`src/rtl/copperv_bus_pkg.sv`:
```
// Shared types for the copperv memory arbiter: FSM states, requester indices, default widths.
// The rotation helper is used by the round-robin grant and by nothing else.
package copperv_bus_pkg;

  localparam int DEF_BUS_WIDTH      = 32;
  localparam int DEF_BUS_RESP_WIDTH = 1;
  localparam int NUM_REQ            = 3;

  typedef enum logic [1:0] {
    S_IDLE = 2'd0,
    S_REQ  = 2'd1,
    S_WAIT = 2'd2,
    S_DLVR = 2'd3
  } state_e;

  typedef enum logic [1:0] {
    REQ_IR = 2'd0,
    REQ_DR = 2'd1,
    REQ_DW = 2'd2
  } req_idx_e;

  // ir -> dr -> dw -> ir; any out-of-range index restarts at ir
  function automatic req_idx_e rr_next(input req_idx_e idx);
    req_idx_e nxt;
    case (idx)
      REQ_IR:  nxt = REQ_DR;
      REQ_DR:  nxt = REQ_DW;
      default: nxt = REQ_IR;
    endcase
    return nxt;
  endfunction

endpackage

```
`src/rtl/copperv_mem_arbiter_if.sv`:
```
// Core-side (ir/dr/dw) and memory-side channels of the arbiter in one bundle.
// master = environment (core masters plus memory), slave = the arbiter.
interface copperv_mem_arbiter_if #(
  parameter int BUS_WIDTH      = 32,
  parameter int BUS_RESP_WIDTH = 1
);
  logic                      bus_ir_addr_valid;
  logic                      bus_ir_addr_ready;
  logic [BUS_WIDTH-1:0]      bus_ir_addr_bits;
  logic                      bus_ir_data_valid;
  logic                      bus_ir_data_ready;
  logic [BUS_WIDTH-1:0]      bus_ir_data_bits;

  logic                      bus_dr_addr_valid;
  logic                      bus_dr_addr_ready;
  logic [BUS_WIDTH-1:0]      bus_dr_addr_bits;
  logic                      bus_dr_data_valid;
  logic                      bus_dr_data_ready;
  logic [BUS_WIDTH-1:0]      bus_dr_data_bits;

  logic                      bus_dw_req_valid;
  logic                      bus_dw_req_ready;
  logic [BUS_WIDTH-1:0]      bus_dw_req_bits_addr;
  logic [BUS_WIDTH-1:0]      bus_dw_req_bits_data;
  logic [BUS_WIDTH/8-1:0]    bus_dw_req_bits_strobe;
  logic                      bus_dw_resp_valid;
  logic                      bus_dw_resp_ready;
  logic [BUS_RESP_WIDTH-1:0] bus_dw_resp_bits;

  logic                      mem_req_valid;
  logic                      mem_req_ready;
  logic [BUS_WIDTH-1:0]      mem_req_addr;
  logic [BUS_WIDTH-1:0]      mem_req_data;
  logic [BUS_WIDTH/8-1:0]    mem_req_strobe;
  logic                      mem_req_write;
  logic                      mem_resp_valid;
  logic                      mem_resp_ready;
  logic [BUS_WIDTH-1:0]      mem_resp_data;
  logic [BUS_RESP_WIDTH-1:0] mem_resp_status;

  modport master (
    output bus_ir_addr_valid, bus_ir_addr_bits, bus_ir_data_ready,
    input  bus_ir_addr_ready, bus_ir_data_valid, bus_ir_data_bits,
    output bus_dr_addr_valid, bus_dr_addr_bits, bus_dr_data_ready,
    input  bus_dr_addr_ready, bus_dr_data_valid, bus_dr_data_bits,
    output bus_dw_req_valid, bus_dw_req_bits_addr, bus_dw_req_bits_data,
    output bus_dw_req_bits_strobe, bus_dw_resp_ready,
    input  bus_dw_req_ready, bus_dw_resp_valid, bus_dw_resp_bits,
    input  mem_req_valid, mem_req_addr, mem_req_data, mem_req_strobe, mem_req_write,
    output mem_req_ready,
    output mem_resp_valid, mem_resp_data, mem_resp_status,
    input  mem_resp_ready
  );

  modport slave (
    input  bus_ir_addr_valid, bus_ir_addr_bits, bus_ir_data_ready,
    output bus_ir_addr_ready, bus_ir_data_valid, bus_ir_data_bits,
    input  bus_dr_addr_valid, bus_dr_addr_bits, bus_dr_data_ready,
    output bus_dr_addr_ready, bus_dr_data_valid, bus_dr_data_bits,
    input  bus_dw_req_valid, bus_dw_req_bits_addr, bus_dw_req_bits_data,
    input  bus_dw_req_bits_strobe, bus_dw_resp_ready,
    output bus_dw_req_ready, bus_dw_resp_valid, bus_dw_resp_bits,
    output mem_req_valid, mem_req_addr, mem_req_data, mem_req_strobe, mem_req_write,
    input  mem_req_ready,
    input  mem_resp_valid, mem_resp_data, mem_resp_status,
    output mem_resp_ready
  );

endinterface

```
`src/rtl/copperv_rr_arb.sv`:
```
// Combinational 3-way round-robin grant: search starts at the requester after last_i.
// No state here; the parent owns and updates the pointer.
module copperv_rr_arb
  import copperv_bus_pkg::*;
(
  input  logic [NUM_REQ-1:0] req_i,
  input  req_idx_e           last_i,
  output logic [NUM_REQ-1:0] grant_o,
  output req_idx_e           grant_idx_o
);

  req_idx_e cand;
  logic     found;

  always_comb begin
    grant_o     = '0;
    grant_idx_o = last_i;
    found       = 1'b0;
    cand        = rr_next(last_i);
    for (int i = 0; i < NUM_REQ; i++) begin
      if (!found && req_i[cand]) begin
        grant_o[cand] = 1'b1;
        grant_idx_o   = cand;
        found         = 1'b1;
      end
      cand = rr_next(cand);
    end
  end

endmodule

```
`src/rtl/copperv_mem_arbiter.sv`:
```
// Shares one memory request/response port between ir, dr and dw; one transaction in flight.
// Minimum 4 cycles from address handshake to next arbitration; any stall extends its state.
module copperv_mem_arbiter
  import copperv_bus_pkg::*;
#(
  parameter int BUS_WIDTH      = DEF_BUS_WIDTH,
  parameter int BUS_RESP_WIDTH = DEF_BUS_RESP_WIDTH
) (
  input  logic                 clock,
  input  logic                 reset,
  copperv_mem_arbiter_if.slave bus
);

  localparam int STRB_W = BUS_WIDTH / 8;

  state_e               state_q, state_d;
  req_idx_e             gnt_idx_q, gnt_idx_d;
  req_idx_e             rr_last_q, rr_last_d;
  logic [BUS_WIDTH-1:0] addr_q, addr_d;
  logic [BUS_WIDTH-1:0] data_q, data_d;
  logic [STRB_W-1:0]    strobe_q, strobe_d;
  logic [BUS_WIDTH-1:0] resp_q, resp_d;

  logic [NUM_REQ-1:0]   req_vec;
  logic [NUM_REQ-1:0]   gnt_oh;
  req_idx_e             gnt_idx;
  logic                 arb_hs;
  logic                 dlvr_rdy;
  logic                 is_write;

  assign req_vec  = {bus.bus_dw_req_valid, bus.bus_dr_addr_valid, bus.bus_ir_addr_valid};
  assign is_write = (gnt_idx_q == REQ_DW);

  copperv_rr_arb u_rr_arb (
    .req_i       (req_vec),
    .last_i      (rr_last_q),
    .grant_o     (gnt_oh),
    .grant_idx_o (gnt_idx)
  );

  // Readies are combinational from valid, so they are also masked while reset is held
  assign arb_hs = (state_q == S_IDLE) && reset && (|req_vec);

  always_comb begin
    case (gnt_idx_q)
      REQ_IR:  dlvr_rdy = bus.bus_ir_data_ready;
      REQ_DR:  dlvr_rdy = bus.bus_dr_data_ready;
      default: dlvr_rdy = bus.bus_dw_resp_ready;
    endcase
  end

  always_ff @(posedge clock or negedge reset) begin
    if (!reset) begin
      state_q <= S_IDLE;
    end else begin
      state_q <= state_d;
    end
  end

  always_comb begin
    state_d = state_q;
    case (state_q)
      S_IDLE:  if (arb_hs)             state_d = S_REQ;
      S_REQ:   if (bus.mem_req_ready)  state_d = S_WAIT;
      S_WAIT:  if (bus.mem_resp_valid) state_d = S_DLVR;
      S_DLVR:  if (dlvr_rdy)           state_d = S_IDLE;
      default:                         state_d = S_IDLE;
    endcase
  end

  always_comb begin
    gnt_idx_d = gnt_idx_q;
    rr_last_d = rr_last_q;
    addr_d    = addr_q;
    data_d    = data_q;
    strobe_d  = strobe_q;
    resp_d    = resp_q;
    if (arb_hs) begin
      gnt_idx_d = gnt_idx;
      data_d    = '0;
      strobe_d  = '0;
      case (gnt_idx)
        REQ_IR:  addr_d = bus.bus_ir_addr_bits;
        REQ_DR:  addr_d = bus.bus_dr_addr_bits;
        default: begin
          addr_d   = bus.bus_dw_req_bits_addr;
          data_d   = bus.bus_dw_req_bits_data;
          strobe_d = bus.bus_dw_req_bits_strobe;
        end
      endcase
    end
    if (state_q == S_WAIT && bus.mem_resp_valid) begin
      resp_d = is_write ? BUS_WIDTH'(bus.mem_resp_status) : bus.mem_resp_data;
    end
    if (state_q == S_DLVR && dlvr_rdy) begin
      rr_last_d = gnt_idx_q;
    end
  end

  // Pointer starts at dw so ir wins the first arbitration after reset
  always_ff @(posedge clock or negedge reset) begin
    if (!reset) begin
      gnt_idx_q <= REQ_IR;
      rr_last_q <= REQ_DW;
      addr_q    <= '0;
      data_q    <= '0;
      strobe_q  <= '0;
      resp_q    <= '0;
    end else begin
      gnt_idx_q <= gnt_idx_d;
      rr_last_q <= rr_last_d;
      addr_q    <= addr_d;
      data_q    <= data_d;
      strobe_q  <= strobe_d;
      resp_q    <= resp_d;
    end
  end

  always_comb begin
    bus.bus_ir_addr_ready = 1'b0;
    bus.bus_dr_addr_ready = 1'b0;
    bus.bus_dw_req_ready  = 1'b0;
    bus.bus_ir_data_valid = 1'b0;
    bus.bus_ir_data_bits  = '0;
    bus.bus_dr_data_valid = 1'b0;
    bus.bus_dr_data_bits  = '0;
    bus.bus_dw_resp_valid = 1'b0;
    bus.bus_dw_resp_bits  = '0;
    bus.mem_req_valid     = 1'b0;
    bus.mem_req_addr      = '0;
    bus.mem_req_data      = '0;
    bus.mem_req_strobe    = '0;
    bus.mem_req_write     = 1'b0;
    bus.mem_resp_ready    = 1'b0;
    case (state_q)
      S_IDLE: begin
        bus.bus_ir_addr_ready = gnt_oh[REQ_IR] & reset;
        bus.bus_dr_addr_ready = gnt_oh[REQ_DR] & reset;
        bus.bus_dw_req_ready  = gnt_oh[REQ_DW] & reset;
      end
      S_REQ: begin
        bus.mem_req_valid  = 1'b1;
        bus.mem_req_addr   = addr_q;
        bus.mem_req_write  = is_write;
        bus.mem_req_data   = data_q;
        bus.mem_req_strobe = strobe_q;
      end
      S_WAIT: begin
        bus.mem_resp_ready = 1'b1;
      end
      S_DLVR: begin
        case (gnt_idx_q)
          REQ_IR: begin
            bus.bus_ir_data_valid = 1'b1;
            bus.bus_ir_data_bits  = resp_q;
          end
          REQ_DR: begin
            bus.bus_dr_data_valid = 1'b1;
            bus.bus_dr_data_bits  = resp_q;
          end
          default: begin
            bus.bus_dw_resp_valid = 1'b1;
            bus.bus_dw_resp_bits  = resp_q[BUS_RESP_WIDTH-1:0];
          end
        endcase
      end
      default: ;
    endcase
  end

endmodule

```
`src/flat_wrapper.sv`:
```
// flat-port wrapper written by rule: the top's interface ports become plain ports
module copperv_mem_arbiter_flat import copperv_bus_pkg::*;
#(
  parameter int BUS_WIDTH      = DEF_BUS_WIDTH,
  parameter int BUS_RESP_WIDTH = DEF_BUS_RESP_WIDTH
)
  (clock, reset, bus_bus_ir_addr_valid, bus_bus_ir_addr_bits, bus_bus_ir_data_ready, bus_bus_ir_addr_ready, bus_bus_ir_data_valid, bus_bus_ir_data_bits, bus_bus_dr_addr_valid, bus_bus_dr_addr_bits, bus_bus_dr_data_ready, bus_bus_dr_addr_ready, bus_bus_dr_data_valid, bus_bus_dr_data_bits, bus_bus_dw_req_valid, bus_bus_dw_req_bits_addr, bus_bus_dw_req_bits_data, bus_bus_dw_req_bits_strobe, bus_bus_dw_resp_ready, bus_bus_dw_req_ready, bus_bus_dw_resp_valid, bus_bus_dw_resp_bits, bus_mem_req_valid, bus_mem_req_addr, bus_mem_req_data, bus_mem_req_strobe, bus_mem_req_write, bus_mem_req_ready, bus_mem_resp_valid, bus_mem_resp_data, bus_mem_resp_status, bus_mem_resp_ready);
  copperv_mem_arbiter_if #(.BUS_WIDTH(BUS_WIDTH), .BUS_RESP_WIDTH(BUS_RESP_WIDTH)) bus_i ();
  input  logic clock;
  input  logic reset;
  input wire logic [$bits(bus_i.bus_ir_addr_valid)-1:0] bus_bus_ir_addr_valid;
  input wire logic [$bits(bus_i.bus_ir_addr_bits)-1:0] bus_bus_ir_addr_bits;
  input wire logic [$bits(bus_i.bus_ir_data_ready)-1:0] bus_bus_ir_data_ready;
  output wire logic [$bits(bus_i.bus_ir_addr_ready)-1:0] bus_bus_ir_addr_ready;
  output wire logic [$bits(bus_i.bus_ir_data_valid)-1:0] bus_bus_ir_data_valid;
  output wire logic [$bits(bus_i.bus_ir_data_bits)-1:0] bus_bus_ir_data_bits;
  input wire logic [$bits(bus_i.bus_dr_addr_valid)-1:0] bus_bus_dr_addr_valid;
  input wire logic [$bits(bus_i.bus_dr_addr_bits)-1:0] bus_bus_dr_addr_bits;
  input wire logic [$bits(bus_i.bus_dr_data_ready)-1:0] bus_bus_dr_data_ready;
  output wire logic [$bits(bus_i.bus_dr_addr_ready)-1:0] bus_bus_dr_addr_ready;
  output wire logic [$bits(bus_i.bus_dr_data_valid)-1:0] bus_bus_dr_data_valid;
  output wire logic [$bits(bus_i.bus_dr_data_bits)-1:0] bus_bus_dr_data_bits;
  input wire logic [$bits(bus_i.bus_dw_req_valid)-1:0] bus_bus_dw_req_valid;
  input wire logic [$bits(bus_i.bus_dw_req_bits_addr)-1:0] bus_bus_dw_req_bits_addr;
  input wire logic [$bits(bus_i.bus_dw_req_bits_data)-1:0] bus_bus_dw_req_bits_data;
  input wire logic [$bits(bus_i.bus_dw_req_bits_strobe)-1:0] bus_bus_dw_req_bits_strobe;
  input wire logic [$bits(bus_i.bus_dw_resp_ready)-1:0] bus_bus_dw_resp_ready;
  output wire logic [$bits(bus_i.bus_dw_req_ready)-1:0] bus_bus_dw_req_ready;
  output wire logic [$bits(bus_i.bus_dw_resp_valid)-1:0] bus_bus_dw_resp_valid;
  output wire logic [$bits(bus_i.bus_dw_resp_bits)-1:0] bus_bus_dw_resp_bits;
  output wire logic [$bits(bus_i.mem_req_valid)-1:0] bus_mem_req_valid;
  output wire logic [$bits(bus_i.mem_req_addr)-1:0] bus_mem_req_addr;
  output wire logic [$bits(bus_i.mem_req_data)-1:0] bus_mem_req_data;
  output wire logic [$bits(bus_i.mem_req_strobe)-1:0] bus_mem_req_strobe;
  output wire logic [$bits(bus_i.mem_req_write)-1:0] bus_mem_req_write;
  input wire logic [$bits(bus_i.mem_req_ready)-1:0] bus_mem_req_ready;
  input wire logic [$bits(bus_i.mem_resp_valid)-1:0] bus_mem_resp_valid;
  input wire logic [$bits(bus_i.mem_resp_data)-1:0] bus_mem_resp_data;
  input wire logic [$bits(bus_i.mem_resp_status)-1:0] bus_mem_resp_status;
  output wire logic [$bits(bus_i.mem_resp_ready)-1:0] bus_mem_resp_ready;
  assign bus_i.bus_ir_addr_valid = bus_bus_ir_addr_valid;
  assign bus_i.bus_ir_addr_bits = bus_bus_ir_addr_bits;
  assign bus_i.bus_ir_data_ready = bus_bus_ir_data_ready;
  assign bus_bus_ir_addr_ready = bus_i.bus_ir_addr_ready;
  assign bus_bus_ir_data_valid = bus_i.bus_ir_data_valid;
  assign bus_bus_ir_data_bits = bus_i.bus_ir_data_bits;
  assign bus_i.bus_dr_addr_valid = bus_bus_dr_addr_valid;
  assign bus_i.bus_dr_addr_bits = bus_bus_dr_addr_bits;
  assign bus_i.bus_dr_data_ready = bus_bus_dr_data_ready;
  assign bus_bus_dr_addr_ready = bus_i.bus_dr_addr_ready;
  assign bus_bus_dr_data_valid = bus_i.bus_dr_data_valid;
  assign bus_bus_dr_data_bits = bus_i.bus_dr_data_bits;
  assign bus_i.bus_dw_req_valid = bus_bus_dw_req_valid;
  assign bus_i.bus_dw_req_bits_addr = bus_bus_dw_req_bits_addr;
  assign bus_i.bus_dw_req_bits_data = bus_bus_dw_req_bits_data;
  assign bus_i.bus_dw_req_bits_strobe = bus_bus_dw_req_bits_strobe;
  assign bus_i.bus_dw_resp_ready = bus_bus_dw_resp_ready;
  assign bus_bus_dw_req_ready = bus_i.bus_dw_req_ready;
  assign bus_bus_dw_resp_valid = bus_i.bus_dw_resp_valid;
  assign bus_bus_dw_resp_bits = bus_i.bus_dw_resp_bits;
  assign bus_mem_req_valid = bus_i.mem_req_valid;
  assign bus_mem_req_addr = bus_i.mem_req_addr;
  assign bus_mem_req_data = bus_i.mem_req_data;
  assign bus_mem_req_strobe = bus_i.mem_req_strobe;
  assign bus_mem_req_write = bus_i.mem_req_write;
  assign bus_i.mem_req_ready = bus_mem_req_ready;
  assign bus_i.mem_resp_valid = bus_mem_resp_valid;
  assign bus_i.mem_resp_data = bus_mem_resp_data;
  assign bus_i.mem_resp_status = bus_mem_resp_status;
  assign bus_mem_resp_ready = bus_i.mem_resp_ready;
  copperv_mem_arbiter #(.BUS_WIDTH(BUS_WIDTH), .BUS_RESP_WIDTH(BUS_RESP_WIDTH)) u_core (.clock(clock), .reset(reset), .bus(bus_i));
endmodule
```
`config.mk`:
```
export PLATFORM = ihp-sg13g2
export DESIGN_NAME = copperv_mem_arbiter_flat
export DESIGN_NICKNAME = d
export VERILOG_FILES = /design/src/rtl/copperv_bus_pkg.sv /design/src/rtl/copperv_mem_arbiter_if.sv /design/src/rtl/copperv_rr_arb.sv /design/src/rtl/copperv_mem_arbiter.sv /design/src/flat_wrapper.sv
export SDC_FILE = /design/constraint.sdc
export NUM_CORES = 1
export LEC_CHECK = 0
export BUFFER_PORTS_ARGS = -buffer_cell sg13g2_buf_4
export CAP_MARGIN = 25
export CELL_PAD_IN_SITES_DETAIL_PLACEMENT = 0
export CELL_PAD_IN_SITES_GLOBAL_PLACEMENT = 1
export CORE_AREA = 25 25 205 208
export CTS_CLUSTER_DIAMETER = 30
export DETAILED_ROUTE_END_ITERATION = 8
export DIE_AREA = 0 0 230 233
export PLACE_DENSITY_LB_ADDON = 0.12
export RECOVER_POWER = 50
export SKIP_CTS_REPAIR_TIMING = 1
export SYNTH_ARGS = -nofsm -noshare
export SYNTH_HDL_FRONTEND = slang
export SYNTH_SLANG_ARGS = --single-unit
```
`constraint.sdc`:
```
create_clock -name clock -period 1.1 [get_ports clock]
set_clock_uncertainty 0.2 [all_clocks]
set_input_delay 0.22 -clock clock [delete_from_list [all_inputs] [get_ports clock]]
set_output_delay 0.22 -clock clock [all_outputs]
set_load 0.05 [all_outputs]
```
# Word level (Yosys, flattened, before mapping)
# Cells that the tools add are included.
[totals]
regBits = 106
inputBits = 175
output_inout_bits = 142
wordCells = 106
[op_classes]
magnitude_cmp = 6
n_eq_ne = 13
muxes = 54
n_bitwise = 5
reduce_logical = 21
[ops]
columns = ["op", "n"]
rows = [
  ["32-bit two-way mux", 8],
  ["32-bit case mux with 2 select lines", 1],
  ["1-bit two-way mux", 22],
  ["2-bit two-way mux", 7],
  ["2-bit by 1-bit == test with 1-bit output (second input constant)", 6],
  ["2-bit logical NOT", 6],
  ["2-bit case mux with 2 select lines", 3],
  ["1-bit logical AND", 9],
  ["2-bit by 3-bit less-than comparator with 1-bit output (second input constant)", 3],
  ["3-bit two-way mux", 3],
  ["4-bit two-way mux", 2],
  ["2-bit case mux with 4 select lines", 1],
  ["1-bit binary-select mux with 2-bit select", 3],
  ["1-bit demux with 2-bit select", 3],
  ["2-bit == test (second input constant)", 3],
  ["2-bit by 1-bit greater-or-equal comparator with 1-bit output (second input constant)", 3],
  ["3-bit OR", 2],
  ["2-bit by 1-bit != test with 1-bit output (second input constant)", 2],
  ["2-bit != test (second input constant)", 2],
  ["4-bit AND reduction", 1],
  ["2-bit OR reduction", 2],
  ["1-bit AND", 3],
  ["3-bit OR reduction", 1],
  ["1-bit logical NOT", 2],
  ["1-bit case mux with 2 select lines", 1],
]

# Logic depth before layout (Yosys ltp)
# Gate-level depths: netlist of run 1.
[logic_depth]
depth_word = 14
ltp_mapped = 8

# Hierarchy
# From an unflattened synthesis of run 1, not the netlist that was laid out.
[unflattened]
cells_unflattened = 708
area_unflattened_um2 = 10931.7
[modules_own_cells]
columns = ["module", "instances", "cells_each", "area_per_inst_um2"]
rows = [
  ["copperv_mem_arbiter", 1, 691, 10775.7],
  ["copperv_rr_arb", 1, 17, 156.0],
]

# Worst setup path after synthesis of run 1
# OpenSTA, ideal clock, no wires.
[synth_path]
path_kind = "flip-flop to output port"
start = "register u_core.state_q[0]"
end = "output bus_bus_dw_resp_bits"
arrival_ns = 1.005
setup_slack_ns = -0.325
path_stages_with_launch = 5
path_buffers = 1
cell_sequence = "dfrbpq_1 buf_4 nand2_2 nor2_1 and2_1"
[synth_via]
elab_chain_cells = 2
[synth_rtl]
columns = ["element", "line", "text"]
rows = [
  ["from (decl)", "copperv_mem_arbiter.sv:16", "state_e state_q, state_d;"],
  ["from (signal assigned)", "copperv_mem_arbiter.sv:56", "state_q <= state_d;"],
  ["2-bit == test", "copperv_mem_arbiter.sv:135", "case (state_q)"],
  ["1-bit two-way mux", "copperv_mem_arbiter.sv:135", ""],
  ["to (decl)", "flat_wrapper.sv:30", "output wire logic [$bits(bus_i.bus_dw_resp_bits)-1:0] bus_bus_dw_resp_bits;"],
]
# No other way between the ends.

# Worst setup path in the final report of run 1
[layout_path]
start = "register u_core.state_q[1]"
end = "output bus_mem_req_data[26]"
[layout_via]
elab_chain_cells = 2
[layout_rtl]
columns = ["element", "line", "text"]
rows = [
  ["2-bit by 1-bit == test with 1-bit output", "copperv_mem_arbiter.sv:135", ""],
  ["32-bit two-way mux", "copperv_mem_arbiter.sv:135", ""],
  ["to (decl)", "flat_wrapper.sv:33", "output wire logic [$bits(bus_i.mem_req_data)-1:0] bus_mem_req_data;"],
]
# No other way between the ends.

==> metrics.cfg, run 1 <==
[sta]
clock.fmax_mhz=630
worstMarginPinSlew_ns=0.243
timing.hold.ws_ns=0.0313
final.min_clock_period_ns=1.59
period_share_pct=144
setup_viol=278
slew_headroom_pct=90.3
fanout_violations=1
grt_setup_unrepaired=true
hold_viol=0
fin_ws_ns=-0.486
drv_slew=0

[clock_tree]
cts.htree.levels=4
cts_tree=done
clkTransAtPathRegs_ns=0.03
clock_sinks=106
cts_buffers=17
worstSkewPairLatency_ns=0.30
cts-root-buf=buf_8
cts_max_path_buffers=2

[routing]
drt_first_pass_iters=4
drcViolationCount=0
metal4_length_um=956
antenna_left=0
metal3_length_um=17100
drt-total-wl_um=39700
top_layer_used=Metal4
dr_total_vias=6749
metal2_length_um=21700
wl_per_cell_um=31.3
drt_iter0_drc=379
vias_per_cell=5.31

[finish]
fillerInstances=1453
final_cell_mix=191 x buf_4, 187 x buf_8, 167 x dlygate4sd3_1, 103 x and2_2, 102 x dfrbpq_1
multi_input_area_sq_um=4400
area_growth_pct=116
final_nets=1440
drive_gt1_share_pct=51.2
seq_area_sq_um=5200
mostFrequentLayoutCell=buf_4

[power_and_ir_drop]
total_power_uw=22100
ir_worst_vdd_uv=13900
power.leakage_uw=0.985
powerDensity_nw_per_um2=1000

[global_route]
grt_pass1_wl_um=48800
grt_use_total_pct=8.29
grt-ovfl-total=0
grt_pass1_vias=6252
grt_max_degree=17
antenna_found_initial=1

[critical_path]
cp.arrival_ns=1.17
critPathTopFamily=buffers and inverters
cp-end-kind=output port
critPathMaxStageDelay_ns=0.19
worstRegToRegCells=8
path_buf_inv=6
path_common_cell=buf_8
cp.depth=8
crit_type=reg2out
slowest_stage=dfrbpq_2
worstPathCellList=buf_4 > nand2b_1 > buf_8 > inv_16 > buf_16 > buf_1 > and2_2 > buf_8
critPathLaunchType=flip-flop
crit_required_ns=0.68
cp_max_fo=8

[floorplanning]
chipWidth_um=230
ios=317
design.core.area_sq_um=32600
die_h_um=233
n_tap_cell=0
dieArea_sq_um=53600
initial_core_util_pct=31.2
std_cell_rows=48

[outcome]
status=finished with violations
violations=max-fanout violations, negative setup slack

[place]
hpwl_um=29500
place.gp.congestion=0.593
port_buffers=316

[job]
drv_cap=0

[synthesis]
synthCells=641
synth_area_per_cell_sq_um=15.9
yosys_register_bits=106
netlist_area_sq_um=10200
syn-num-nets=816
ys_types=23
ys_warn_count=1
ys_seq_area_share_pct=51.1

[min_path]
holdPathStages=4
hp-class=in2reg

-- cell usage after synthesis --
master / n / area [sq um]
dfrbpq_1: 106 / 5190
and2_1: 104 / 943
a22oi_1: 101 / 1100
inv_1: 70 / 381
nand2_1: 68 / 494
o21ai_1: 38 / 345
a21oi_1: 33 / 299
nor2_1: 33 / 240
buf_2: 19 / 172
buf_4: 15 / 218
buf_8: 14 / 330
buf_1: 10 / 72.6
nand2b_1: 8 / 72.6
a21o_1: 5 / 63.5
mux2_1: 5 / 90.7
nor2b_1: 3 / 27.2
nor3_2: 3 / 49.0
and3_1: 1 / 12.7
mux2_2: 1 / 20.0
nand2_2: 1 / 10.9
nand3_1: 1 / 9.07
nor3_1: 1 / 9.07
or2_1: 1 / 9.07
-- through the flow --
step	util [%]	TNS (ns)	cell area [sq um]	worst slack [ns]	std cells
5_1_grt	67.5	-102.18	22000	-0.573	1270
2_1_floorplan	-	-21.14	11600	-0.164	641
4_1_cts	53.3	-88.95	17300	-0.571	1081
3_3_place_gp	50.8	-49.34	16600	-0.270	1057
3_5_place_dp	50.9	-54.32	16600	-0.347	1058
6_report	67.5	-79.49	22000	-0.486	1270
-- metal layers --
| metal | vias to the layer above | global-route usage (%) |
|---|---|---|
| Metal1 | 3468 | - |
| Metal2 | 3155 | 20.1 |
| Metal3 | 126 | 13.7 |
| Metal4 | 0 | 0.0486 |
| Metal5 | - | 0 |
-- path summary, 6_finish.rpt --
| kind | from | end | slack [ns] |
|---|---|---|---|
| min reg2reg | u_core.resp_q[3] | u_core.resp_q[3] | 0.10 |
| max reg2reg | u_core.rr_last_q[0] | u_core.addr_q[7] | -0.27 |
| max in group asynchronous | reset | u_core.data_q[15] | -0.12 |
| min in group asynchronous | reset | u_core.resp_q[1] | 0.35 |
| min | bus_mem_resp_valid | u_core.resp_q[27] | 0.03 |
| max | u_core.state_q[1] | bus_mem_req_data[26] | -0.49 |
-- cell type report --
type	count	share of cell area, %
clock buffers	17	3.41
repair buffers	663	50.9
inverters	70	1.87
multi-input cells	407	20.0
clock inverters	6	0.148
diodes	1	0.0247
flip-flops and latches	106	23.6
-- where the power goes --
group	switching [uW]	internal [uW]
combinational	5000	5480
clock	1140	2200
sequential	661	7600
-- kinds of logic after synthesis --
logic type | synth area share, %
flops | 51.1
buf+inv | 11.6
simple gates | 18.5
compound gates | 17.8
mux | 1.09
-- worst register-to-register path, stage delays in order (launching register included) --
cell and delay [ns]:
dfrbpq_1 0.21, nand2b_2 0.12, buf_1 0.08, nand3_1 0.08, o21ai_1 0.08, buf_8 0.13, buf_2 0.12, a22oi_1 0.13
a22oi_1 0.10
-- state kept, by name (all words and copies together) (netlist names) --
signal	count
u_core.resp_q	32
u_core.addr_q	32
u_core.rr_last_q	2
u_core.gnt_idx_q	2
u_core.strobe_q	4
u_core.state_q	2
u_core.data_q	32
No activity file was read; power rests on OpenSTA's default activity.
==> run 2: changes to the inputs <==
CORE_AREA = 25 25 190 193   (was 25 25 205 208)
DIE_AREA = 0 0 215 218   (was 0 0 230 233)
clock period = 2 ns   (was 1.1 ns; I/O delays follow)
==> run 2 against run 1 <==
Net effect:
- the flow finishes with violations (max-fanout violations)
- via count is 18% lower
- register-to-register slack better by 0.65 ns
- core utilization is 11 points lower
- worst hold slack better by 0.046 ns
- first-iteration DRC count is 40% lower
- sequential share of layout area is 9.9 points higher
- critical path depth is 1 lower
- die area is 13% lower
- critical path type unchanged
- largest cell class unchanged
==> metrics.cfg, run 2 (synthesis results as in run 1) <==
[clock_tree]
worstSkewPairLatency_ns=0.29
clock_sinks=106
cts_tree=done
cts_max_path_buffers=2
cts_buffers=17
cts-root-buf=buf_8
clkTransAtPathRegs_ns=0.03
cts.htree.levels=4

[global_route]
use_metal3_pct=14.7
grt.busiest_layer=Metal2
antenna_found_initial=0
grt_use_total_pct=8.80
grt_max_degree=17
grt-ovfl-total=0
use_metal2_pct=20.9
metal4_usage_pct=0.167
grt_pass1_wl_um=45700
grt_pass1_vias=6009

[finish]
multi_input_area_sq_um=3790
diodes=0
drive_gt1_share_pct=34.9
reg_top3=u_core.addr_q: 32 flops, u_core.data_q: 32 flops, u_core.resp_q: 32 flops
seq_area_sq_um=5200
final_nets=1190
final_cell_mix=316 x buf_4, 104 x and2_1, 104 x dfrbpq_1, 101 x a22oi_1, 80 x buf_1
mostFrequentLayoutCell=buf_4
fillerInstances=1523
final_cell_area_sq_um=15500
area_growth_pct=52.7
final_util_pct=56.8

[critical_path]
crit_type=reg2out
critPathMaxStageDelay_ns=0.22
critPathLaunchType=flip-flop
path_common_cell=buf_2
cp-end-kind=output port
slowest_stage=dfrbpq_2
crit_required_ns=1.40
cp_max_fo=8
cp.arrival_ns=1.30
worstPathCellList=nand2_2 > nor3_2 > buf_8 > buf_2 > buf_2 > and2_1 > buf_4

[sta]
period_share_pct=95.0
slew_headroom_pct=84.4
worstMarginPinSlew_ns=0.391
hold_viol=0
drv_slew=0
setup_viol=0
fanout_violations=1
fin_ws_ns=0.0996
final.min_clock_period_ns=1.90
clock.fmax_mhz=526

[routing]
metal3_length_um=14600
vias_per_cell=5.43
dr_total_vias=5532
drt_iter0_drc=229
metal2_length_um=16400
antenna_left=0
metal4_length_um=316
drcViolationCount=0
drt-total-wl_um=31300
drt_first_pass_iters=4
wl_per_cell_um=30.7

[place]
post_dp_cell_area_sq_um=14700
pre_cts_slack_ns=0.162
hpwl_um=27300
place.gp.congestion=0.607
port_buffers=316

[min_path]
hp-class=in2reg

[floorplanning]
chipWidth_um=215
initial_core_util_pct=37.2
die_h_um=218
ios=317
design.core.area_sq_um=27300
n_tap_cell=0
std_cell_rows=44
dieArea_sq_um=46900

[outcome]
violations=max-fanout violations
status=finished with violations

[power_and_ir_drop]
ir_worst_vdd_uv=12900
power.leakage_uw=0.874
powerDensity_nw_per_um2=637

[job]
drv_cap=0

[run 2: cell types whose count changed in the layout (fill, tap and decap cells not counted), moves of 33 or more]
cell           delta
and2_1          +103
nand2_2          -33
buf_8           -183
nand2_1          +33
dlygate4sd3_1   -167
buf_4           +125
and2_2          -103
[run 2: layer usage]
metal	up-vias	share of wire, %
Metal1	2964	-
Metal2	2515	52
Metal3	51	47
Metal4	2	1.0
Metal5	-	0.019
[run 2: path summary, 6_finish.rpt]
kind                                      start                        to  slack (ns)  depth (start not counted)
max                           u_core.state_q[0]  bus_bus_dr_data_bits[19]         0.1                          7
min                        bus_mem_resp_data[5]          u_core.resp_q[5]        0.08                          3
max reg2reg                   u_core.state_q[1]         u_core.data_q[17]        0.38                          7
min reg2reg                   u_core.resp_q[28]         u_core.resp_q[28]        0.09                          2
max in group asynchronous                 reset         u_core.addr_q[22]        0.61                          4
min in group asynchronous                 reset          u_core.resp_q[3]        0.21                          1
[run 2: cell type report]
type / count / share of cell area (%)
multi-input combinational: 407 / 24.4
timing repair buffer: 413 / 34.6
sequential: 106 / 33.5
clock inverter: 6 / 0.211
inverter: 70 / 2.46
clock buffer: 17 / 4.83
[run 2: where the power goes]
group / switching (uW) / internal, uW / total (uW)
registers: 324 / 4170 / 4500
logic: 2190 / 1370 / 3570
clock network: 606 / 1210 / 1810
total: 3120 / 6750 / 9880
[run 2: worst max-delay path: cells and delay by family (launching register included)]
| family | cells | cell delay (ns) |
|---|---|---|
| buffers and inverters | 4 | 0.46 |
| AND/OR/NAND/NOR | 3 | 0.35 |
| flip-flops | 1 | 0.22 |
[run 2: through the flow]
step,hold WS [ns],power (uW),TNS (ns),std cells
global placement,0.0834,8020,0,993
CTS,0.0562,9950,-1.68,1017
finish,0.0769,9880,0,1019
floorplan,0.0698,6830,0,641
global route,0.0534,10400,-0.00139,1019
detailed placement,0.0885,8110,0,994
